$ cat config.mk
export PLATFORM = asap7
export DESIGN_NAME = fd_pipe_ctrl
export DESIGN_NICKNAME = d
export VERILOG_FILES = /design/src/rtl/fd_pipe_ctrl.sv
export SDC_FILE = /design/constraint.sdc
export NUM_CORES = 1
export LEC_CHECK = 0
export BUFFER_PORTS_ARGS = -buffer_cell BUFx2_ASAP7_75t_R
export CAP_MARGIN = 30
export CORE_UTILIZATION = 40
export CORNER = WC
export DETAILED_ROUTE_END_ITERATION = 12
export GPL_ROUTABILITY_DRIVEN = 0
export PLACE_DENSITY_LB_ADDON = 0.25
export SKIP_LAST_GASP = 1
export SYNTH_ARGS = -nofsm -noshare
export SYNTH_HDL_FRONTEND = slang
export SYNTH_SLANG_ARGS = --single-unit
$ cat constraint.sdc
# times in ps, capacitances in fF
create_clock -name clk -period 460 [get_ports clk]
set_clock_uncertainty 10 [all_clocks]
set_input_delay 69 -clock clk [delete_from_list [all_inputs] [get_ports clk]]
set_output_delay 69 -clock clk [all_outputs]
set_load 0.5 [all_outputs]
$ cat src/rtl/fd_pipe_ctrl.sv
// fd_pipe_ctrl: fetch/decode sequencer. It drives the PC enable, the F/D latch
// enable and flush, the D/X bubble insert and the back-end enable. It handles
// branch redirect, load-use hazards, multi-cycle fetch, data-memory stall and HALT.
// Optional macro STALL_STATS_EN adds saturating stall-statistics counters.
// Without the macro, ld_cnt, miss_cnt and flush_cnt are tied to zero.
module fd_pipe_ctrl #(
  parameter int REG_W = 3,
  parameter int CNT_W = 16
) (
  input  logic             clk,
  input  logic             rst,
  input  logic             imem_done,
  input  logic             dmem_stall,
  input  logic             br_taken_x,
  input  logic             memrd_x,
  input  logic [REG_W-1:0] rd_x,
  input  logic [REG_W-1:0] rs_d,
  input  logic [REG_W-1:0] rt_d,
  input  logic             use_rs_d,
  input  logic             use_rt_d,
  input  logic             halt_d,
  output logic             pc_en,
  output logic             fd_en,
  output logic             fd_flush,
  output logic             dx_bubble,
  output logic             back_en,
  output logic             halted,
  output logic [CNT_W-1:0] ld_cnt,
  output logic [CNT_W-1:0] miss_cnt,
  output logic [CNT_W-1:0] flush_cnt
);

  typedef enum logic [1:0] {
    RUN     = 2'd0,
    LDSTALL = 2'd1,
    IWAIT   = 2'd2,
    HALTED  = 2'd3
  } state_t;

  state_t state_q, state_d;
  logic   cancel_q, cancel_d;
  logic   done_pend_q;
  logic   done;
  logic   hazard;
  logic   redirect;
  logic   ld_entry;

  // A fetch completion seen during a data stall is remembered and used later.
  assign done   = imem_done | done_pend_q;
  assign hazard = memrd_x && ((use_rs_d && (rs_d == rd_x)) ||
                              (use_rt_d && (rt_d == rd_x)));

  // State, cancel flag, pending-done flag and halted indication.
  always_ff @(posedge clk or posedge rst) begin
    if (rst) begin
      state_q     <= RUN;
      cancel_q    <= 1'b0;
      done_pend_q <= 1'b0;
      halted      <= 1'b0;
    end else begin
      state_q     <= state_d;
      cancel_q    <= cancel_d;
      done_pend_q <= dmem_stall ? (done_pend_q | imem_done) : 1'b0;
      halted      <= (state_d == HALTED);
    end
  end

  // Next-state and per-cycle enables. A data stall freezes everything.
  always_comb begin
    state_d   = state_q;
    cancel_d  = cancel_q;
    pc_en     = 1'b0;
    fd_en     = 1'b0;
    fd_flush  = 1'b0;
    dx_bubble = 1'b0;
    back_en   = 1'b1;
    redirect  = 1'b0;
    ld_entry  = 1'b0;
    if (dmem_stall) begin
      back_en = 1'b0;
    end else begin
      unique case (state_q)
        RUN: begin
          if (br_taken_x) begin
            pc_en    = 1'b1;
            fd_en    = 1'b1;
            fd_flush = 1'b1;
            redirect = 1'b1;
            cancel_d = 1'b0;
            state_d  = IWAIT;
          end else if (halt_d) begin
            state_d = HALTED;
          end else if (hazard) begin
            dx_bubble = 1'b1;
            ld_entry  = 1'b1;
            state_d   = LDSTALL;
          end else if (!done) begin
            fd_en    = 1'b1;
            fd_flush = 1'b1;
            state_d  = IWAIT;
          end else begin
            pc_en = 1'b1;
            fd_en = 1'b1;
          end
        end
        LDSTALL: begin
          pc_en = 1'b1;
          fd_en = 1'b1;
          if (br_taken_x) begin
            fd_flush = 1'b1;
            redirect = 1'b1;
            cancel_d = 1'b0;
            state_d  = IWAIT;
          end else begin
            state_d = RUN;
          end
        end
        IWAIT: begin
          fd_en = 1'b1;
          if (br_taken_x) begin
            // The outstanding fetch is wrong-path: take the target now and
            // throw away whatever that fetch returns.
            pc_en    = 1'b1;
            fd_flush = 1'b1;
            redirect = 1'b1;
            cancel_d = 1'b1;
          end else if (done && !cancel_q) begin
            pc_en   = 1'b1;
            state_d = RUN;
          end else if (done) begin
            fd_flush = 1'b1;
            cancel_d = 1'b0;
          end else begin
            fd_flush = 1'b1;
          end
        end
        HALTED: begin
          pc_en = 1'b0;
          fd_en = 1'b0;
        end
        default: state_d = RUN;
      endcase
    end
  end

`ifdef STALL_STATS_EN
  // Saturating statistics, frozen while the data memory stalls.
  always_ff @(posedge clk or posedge rst) begin
    if (rst) begin
      ld_cnt    <= '0;
      miss_cnt  <= '0;
      flush_cnt <= '0;
    end else if (!dmem_stall) begin
      if (ld_entry && (ld_cnt != '1))
        ld_cnt <= ld_cnt + 1'b1;
      if ((state_q == IWAIT) && (miss_cnt != '1))
        miss_cnt <= miss_cnt + 1'b1;
      if (redirect && (flush_cnt != '1))
        flush_cnt <= flush_cnt + 1'b1;
    end
  end
`else
  logic unused_stats;
  assign unused_stats = redirect ^ ld_entry;
  assign ld_cnt       = '0;
  assign miss_cnt     = '0;
  assign flush_cnt    = '0;
`endif

endmodule
==> results of run 1 <==
flip-flops by register name, summed over array words and instances, names as in the netlist:
register     flops
state_q          2
done_pend_q      1
halted           1
cancel_q         1
synth_stat cells, types with 2 or more instances:
master	n
XNOR2x2	6
AND3x1	4
DFFASRHQNx1	5
AND4x1	3
NAND2x1	3
OR3x1	2
AND2x2	3
BUFx2	50
INVx1	8
AO21x1	6
OA21x2	2
logic make-up after synthesis:
group | synth area share, %
buffers and inverters | 39.5
and+or+nand+nor | 18.7
AOI/OAI and AO/OA | 14.1
xor gates and xnor gates | 9.03
DFF | 17.8
other | 0.821
worst min-delay path by stage:
stage | endpoint | depth (start not counted) | slack [ps]
after detailed placement | cancel_q$_DFFE_PP0P_ | 2 | 77
after floorplan | cancel_q$_DFFE_PP0P_ | 1 | 46
final | done_pend_q$_DFF_PP0_ | 2 | 20
after global routing | cancel_q$_DFFE_PP0P_ | 2 | 19
after CTS | done_pend_q$_DFF_PP0_ | 2 | 20
after global placement | cancel_q$_DFFE_PP0P_ | 2 | 76
final cells by class:
| class | instances | area share (%) |
|---|---|---|
| inverters | 9 | 3.47 |
| clock buffers | 4 | 2.39 |
| well taps | 36 | 8.61 |
| flip-flops and latches | 5 | 15.6 |
| multi-input cells | 40 | 36.6 |
| tie cells | 53 | 19.0 |
| repair buffers | 24 | 14.4 |
per-stage QoR:
step	utilization (%)	setup WS [ps]	total power [uW]
2_1_floorplan	-	95.9	51.4
3_3_place_gp	47.7	65.1	51.2
3_5_place_dp	47.7	63.5	51.2
4_1_cts	48.9	39.3	61.9
5_1_grt	48.9	29.6	64.7
6_report	48.9	39.7	61.8
cells in the final DEF (no fill, tap or decap), drive strengths merged:
cell type	synthesis	layout
AOI22	1	1
NOR2	1	1
OA21	2	2
AO22	1	1
AO221	1	1
OR3	2	2
NAND3	1	1
TIELO	1	48
DFFASRHQN	5	5
AND2	3	3
NAND2	3	3
BUF	51	28
OAI21	1	1
INV	9	9
AND3	4	4
AOI21	1	1
OR4	1	1
AO32	1	1
AO21	6	6
XNOR2	6	6
OR2	1	1
TIEHI	1	5
AND4	4	4
power breakdown:
part           leakage, uW  internal, uW  switching, uW  total (uW)
Combinational       0.0810          17.9           15.1        33.1
Sequential          0.0119          14.8           3.06        17.9
Clock              0.00377          6.77           4.00        10.8
per-layer routing:
| layer | vias up | track usage, % | share of wire [%] |
|---|---|---|---|
| M1 | 298 | - | - |
| M2 | 345 | 7.24 | 25 |
| M3 | 83 | 8.18 | 40 |
| M4 | 37 | 4.88 | 21 |
| M5 | 0 | 4.31 | 14 |
| M6 | 0 | 0 | 0 |
| M7 | - | 0 | 0 |
==> reports/metrics.cfg, run 1 <==
[place]
place_area_sq_um = 11.9
io_buffer_count = 23
dp_cells = 167
place_hpwl_um = 195

[synth]
yosys.area.top_type = BUFx2
syn_area_per_cell_sq_um = 0.0996
synth_top_area_share_pct = 34.2
ys.flop_type = DFFASRHQNx1
synth_warnings = 1
syn-instance-count = 107
syn_area_sq_um = 10.7
yosysSeqAreaShare_pct = 17.8
yosys_register_bits = 5
synth.top_cells.by_area = BUFx2, DFFASRHQNx1, XNOR2x2
synthDistinctLibCells = 26
async_flop_share_pct = 100

[route]
wl_per_cell_um = 1.22
route.vias.total = 763
via_per_inst = 4.46
m2Wirelength_um = 51
drt-total-wl_um = 208
antenna_left = 0
drt-pass1-iter-count = 4
wl_m3_um = 84
drt_iter0_markers = 18
drc = 0
wl_m4_um = 43

[timing]
max_slew.worst_pin.slew_ps = 77.1
grt_setup_unrepaired = false
whs_ps = 19.8
slew_violations = 0
period_share_pct = 91.4
fin_setup_tns_ps = 0
max_slew_margin_pct = 75.9
max_freq_ghz = 2.38
period_minus_slack_ps = 420
setup_viol = 0
finalHoldViolCount = 0

[run]
drv_cap = 0

[die]
fp-row-count = 18
die_x_um = 7.16
start_util_pct = 42.7
dieHeight_um = 7.16
die_area_sq_um = 51.3
io_pins = 72
fp.coreArea_sq_um = 24.9

[clock_network]
cts_resized = 0
tritoncts = done
clockBufferDepth = 2
hold_buffers = 0
cts_sinks = 5
clockRootBuffer = BUFx2
cts_made_buffers = 3
cts_htree_levels = 1
path_clk_slew_ps = 19
clk_latency_ps = 51
postCtsSetupRepairBufs = 0

[final_layout]
final_area_sq_um = 12.2
layout-drive-gt1-share_pct = 31.1
fill_cells = 181
multi_input_area_sq_um = 4.46
nNetsFinal = 154
antenna_cells = 0
area_growth_pct = 14.4
stdcell_count = 171
seqCellArea_sq_um = 1.90

[setup_path]
critPathArrivalTime_ps = 341
endpoint = dx_bubble
critPathKind = reg -> out
worstPathRequired_ps = 381
crit_family = simple AND/OR/NAND/NOR gates
crit_buf_inv = 2
cp_slowest_cell = DFFASRHQNx1
reg2reg_depth = 4
reg2reg_to = halted$_DFF_PP0_
cp_cell_sequence = AND2x2 -> AND3x1 -> NAND3x1 -> INVx1 -> BUFx2
rr_startpoint = state_q[1]$_DFF_PP0_
path_depth = 5
cpPeakStageDelay_ps = 116
cp-end-kind = output pin
startpoint_type = register
r2r_setup_slack_ps = 110
startpoint = state_q[1]$_DFF_PP0_
crit_fanout = 6

[status]
status = finished clean

[power_and_ir_drop]
p_leak_uw = 0.0967
power.density_nw_per_um2 = 5070
ir_drop_mv = 2.49

[global_route]
overflow = 0
grt_max_degree = 8
grt_usage_pct = 4.86
grt_pass1_wl_um = 324
grt_pass1_vias = 825

[hold_path]
hold_path_class = in -> async

Power figures use the tool's default switching activity.
==> inputs of run 2 (changes only) <==
ABC_AREA = 1   (was default)
CORE_UTILIZATION = 41   (was 40)
==> reports/metrics.cfg, run 2 <==
[global_route]
grt_pass1_wl_um = 314
grt_pass1_vias = 838
grt_max_degree = 8
overflow = 0
grt_usage_pct = 4.71

[timing]
setup_viol = 0
max_slew_margin_pct = 66.3
max_freq_ghz = 2.27
period_minus_slack_ps = 441
max_slew.worst_pin.slew_ps = 108
period_share_pct = 95.8
finalHoldViolCount = 0
fin_setup_tns_ps = 0
setup_slack_ps = 19.2
grt_setup_unrepaired = false
slew_violations = 0

[synth]
syn-instance-count = 120
yosysMostFrequentCell = BUFx2
yosys_register_bits = 5
synthDistinctLibCells = 24
synth_top_area_share_pct = 31.1
syn_area_per_cell_sq_um = 0.0957
synth_warnings = 1
synth_commonest_cells = BUFx2, INVx1, NAND2x1
async_flop_share_pct = 100
yosysSeqAreaShare_pct = 16.5
yosys.area.top_type = BUFx2
syn_area_sq_um = 11.5
synth.top_cells.by_area = BUFx2, DFFASRHQNx1, XOR2x1
ys.flop_type = DFFASRHQNx1

[clock_network]
cts_htree_levels = 1
path_clk_slew_ps = 18
cts_sinks = 5
clk_latency_ps = 52
hold_buffers = 0
cts_made_buffers = 3
clockRootBuffer = BUFx2
cts_resized = 0
tritoncts = done
clockBufferDepth = 2

[final_layout]
antenna_cells = 0
layout_common_cells = TIELOx1, BUFx2, INVx1, NAND2x1, NOR2x1
nNetsFinal = 167
layout-drive-gt1-share_pct = 26.4
area_growth_pct = 13.5
fill_cells = 178
largest_register_ff_count = 2
regMostFlops = state_q
final_common_cell = TIELOx1

[route]
wl_m4_um = 42
wl_per_cell_um = 1.09
antenna_left = 0
drc = 0
via_per_inst = 4.21
drt_iter0_markers = 14
route.vias.total = 783
m2Wirelength_um = 48
wl_m3_um = 74
drt-total-wl_um = 203
drt-pass1-iter-count = 3

[hold_path]
hold_path_class = in -> async

[place]
io_buffer_count = 23
place_hpwl_um = 195
pre_cts_slack_ps = 61.5

[die]
fp.coreArea_sq_um = 26.9
die_area_sq_um = 53.2
die_x_um = 7.29
start_util_pct = 42.8
dieHeight_um = 7.29
fp-row-count = 19
io_pins = 72

[power_and_ir_drop]
power.density_nw_per_um2 = 3390
p_leak_uw = 0.0978
ir_drop_mv = 1.47

[setup_path]
cp-end-kind = output pin
critPathKind = reg -> out
critPathArrivalTime_ps = 362
startpoint_type = register
crit_fanout = 7
worstPathRequired_ps = 381

[status]
status = finished clean

[run]
drv_cap = 0

==> run 2: changes by cell type after synthesis, moves of 2 or more <==
| cell | previous run | this run |
|---|---|---|
| AND4x1 | 3 | 0 |
| AO21x1 | 6 | 2 |
| AOI21x1 | 1 | 4 |
| INVx1 | 8 | 14 |
| INVx2 | 0 | 2 |
| NAND2x1 | 3 | 9 |
| NOR2x1 | 1 | 7 |
| OAI21x1 | 1 | 3 |
| XNOR2x2 | 6 | 0 |
| XOR2x1 | 0 | 5 |
==> run 2: what timing repair did <==
item	CTS	global route
setup endpoints to repair	0	1
hold endpoints to repair	0	0
setup buffers	0	1
==> run 2: per-stage QoR <==
step / power [uW] / hold WS [ps] / util (%) / std cells / area (sq um)
after floorplan: 34.6 / 46.5 / - / 171 / 13.7
after global placement: 33.0 / 75.9 / 47.2 / 181 / 12.7
after detailed placement: 33.1 / 77.8 / 47.2 / 181 / 12.7
after CTS: 43.9 / 19.5 / 48.2 / 185 / 13.0
after global routing: 46.6 / 18.2 / 48.5 / 186 / 13.0
final: 44.2 / 19.1 / 48.5 / 186 / 13.0
==> run 2: cell families (layout without fill, tap and decap cells) <==
family	count (synthesis)	count (layout)	synth area share, %
compound gates	15	15	14.5
xor+xnor	5	5	7.61
buf+inv	67	44	39.7
flops	5	5	16.5
other cells	2	53	0.761
simple gates	26	26	20.9
==> run 2: final timing paths <==
kind,start,to,slack [ps],cells after the start
worst min-delay path,rst,cancel_q$_DFFE_PP0P_,19,2
worst min register to register,cancel_q$_DFFE_PP0P_,cancel_q$_DFFE_PP0P_,93,2
min in group clk,dmem_stall,done_pend_q$_DFF_PP0_,52,2
worst max register to register,state_q[0]$_DFF_PP0_,halted$_DFF_PP0_,103,6
max in group asynchronous,rst,state_q[1]$_DFF_PP0_,401,2
worst max-delay path,state_q[0]$_DFF_PP0_,fd_flush,19,5
==> run 2: report_power, final <==
| part | internal, uW | switching (uW) | total [uW] |
|---|---|---|---|
| registers | 10.5 | 1.59 | 12.1 |
| clock network | 6.76 | 3.99 | 10.8 |
| logic | 9.58 | 11.6 | 21.3 |
| total | 26.9 | 17.2 | 44.2 |
==> run 2: area by class of cell <==
type | count | area [sq um] | area share (%)
timing repair buffer | 24 | 1.75 | 13.4
clock buffer | 4 | 0.292 | 2.24
multi-input combinational | 46 | 4.94 | 37.9
inverter | 16 | 0.729 | 5.59
tie | 53 | 2.32 | 17.8
tap | 38 | 1.11 | 8.50
sequential | 5 | 1.90 | 14.5
==> run 2: critical path, stage by stage (launching register included) <==
cell,delay (ps)
DFFASRHQNx1,130
NAND2x1,44
AO21x1,48
OA21x2,41
AOI21x1,15
BUFx2,30
==> run 2: routing by layer <==
metal  vias up  track usage (%)  share of wire, %
M1         309                -                 -
M7           -                0                 0
M4          41             4.63                21
M6           0                0                 0
M2         354             6.63                24
M5           0             4.90                18
M3          79             7.83                36
==> inputs of run 3 (changes only) <==
BUFFER_PORTS_ARGS = default   (was -buffer_cell BUFx2_ASAP7_75t_R)
CORE_UTILIZATION = 60   (was 41)
DONT_BUFFER_PORTS = 1   (was default)
==> reports/metrics.cfg, run 3 (synthesized netlist as in run 2, its figures left out) <==
[status]
status = finished clean

[clock_network]
cts_made_buffers = 3
tritoncts = done
cts_htree_levels = 1
cts_sinks = 5
clockBufferDepth = 2
path_clk_slew_ps = 18
clk_latency_ps = 51
cts_resized = 0
hold_buffers = 1
postCtsSetupRepairBufs = 0
clockRootBuffer = BUFx2

[final_layout]
regMostFlops = state_q
final_common_cell = TIELOx1
post-route-util_pct = 63.6
fill_cells = 115
largest_register_ff_count = 2
antenna_cells = 0
layout_common_cells = TIELOx1, INVx1, NAND2x1, NOR2x1
nNetsFinal = 144
area_growth_pct = -3.17
layout-drive-gt1-share_pct = 12.8

[global_route]
overflow = 0
grt_max_degree = 8
grt_pass1_vias = 765
grt_usage_pct = 6.17
grt_pass1_wl_um = 315

[power_and_ir_drop]
p_total_uw = 39.7
p_leak_uw = 0.0735
ir_drop_mv = 1.08
power.density_nw_per_um2 = 3570

[timing]
max_slew.worst_pin.slew_ps = 108
fin_setup_tns_ps = 0
finalHoldViolCount = 0
period_share_pct = 88.8
grt_setup_unrepaired = false
max_freq_ghz = 2.45
setup_slack_ps = 51.6
slew_violations = 0
setup_viol = 0
period_minus_slack_ps = 408
max_slew_margin_pct = 66.2

[route]
drt-pass1-iter-count = 2
drt-total-wl_um = 199
via_per_inst = 4.68
wl_m3_um = 89
routed.top_layer = M5
drc = 0
wl_per_cell_um = 1.28
m2Wirelength_um = 49
route.vias.total = 726
drt_iter0_markers = 6
wl_m4_um = 44
antenna_left = 0

[setup_path]
cp_slowest_cell = DFFASRHQNx1
critPathArrivalTime_ps = 329
crit_fanout = 7
cpPeakStageDelay_ps = 130
cp_cell_sequence = NAND2x1 -> AO21x1 -> OA21x2 -> AOI21x1
worstPathRequired_ps = 381
crit_buf_inv = 0
critPathKind = reg -> out
cp-end-kind = output pin
startpoint_type = register
crit_family = flip-flops

[place]
pre_cts_slack_ps = 95.2
place_hpwl_um = 190
io_buffer_count = 0

[die]
start_util_pct = 65.7
die_area_sq_um = 40.6
die_x_um = 6.38
io_pins = 72
dieHeight_um = 6.38
fp-row-count = 15
fp.coreArea_sq_um = 17.5

[hold_path]
hold_path_class = in -> reg

[run]
drv_cap = 0

-- run 3: changes by cell type in the layout (fill, tap and decap cells not counted) --
cell | before | now
BUFx2 | 28 | 5
-- run 3: layer usage --
| layer | up-vias | global-route usage [%] |
|---|---|---|
| M7 | - | 0 |
| M6 | 0 | 0 |
| M5 | 0 | 3.13 |
| M4 | 39 | 6.33 |
| M3 | 95 | 12.4 |
| M2 | 330 | 8.75 |
| M1 | 262 | - |
-- run 3: cell type report --
class / count / area [sq um] / area share [%]
Timing Repair Buffer: 1 / 0.0729 / 0.655
Tie cell: 53 / 2.32 / 20.8
Sequential cell: 5 / 1.90 / 17.0
Clock buffer: 4 / 0.292 / 2.62
Inverter: 16 / 0.729 / 6.55
Multi-Input combinational cell: 46 / 4.94 / 44.4
Tap cell: 30 / 0.875 / 7.86
-- run 3: report_power, final --
| part | switching, uW | internal [uW] | total, uW |
|---|---|---|---|
| combinational | 9.65 | 6.94 | 16.6 |
| sequential | 1.89 | 10.5 | 12.4 |
| clock | 3.87 | 6.76 | 10.6 |
-- run 3: worst reg2reg max path, stage by stage (launching register included) --
cell and delay [ps]:
DFFASRHQNx1 115, INVx2 37, NAND2x1 22, AO21x1 50, NAND2x1 21, OA21x2 35, AOI22x1 26, INVx1 20
-- run 3: through the flow --
stage                     cells  instance area [sq um]  hold slack (ps)
final                       155                   11.1             12.9
after global routing        155                   11.1             8.96
after CTS                   155                   11.1             12.4
after detailed placement    150                   10.8             49.5
after global placement      150                   10.8             49.2
after floorplan             171                   13.7             46.5
-- run 3: path summary, 6_finish.rpt --
check	start	slack [ps]	cells after the start	to
max in group asynchronous	rst	402	2	cancel_q$_DFFE_PP0P_
worst min register to register	cancel_q$_DFFE_PP0P_	94	2	cancel_q$_DFFE_PP0P_
min in group asynchronous	rst	19	2	halted$_DFF_PP0_
worst max-delay path	state_q[0]$_DFF_PP0_	52	4	fd_flush
worst min-delay path	dmem_stall	13	1	done_pend_q$_DFF_PP0_
worst max register to register	state_q[1]$_DFF_PP0_	95	7	state_q[1]$_DFF_PP0_
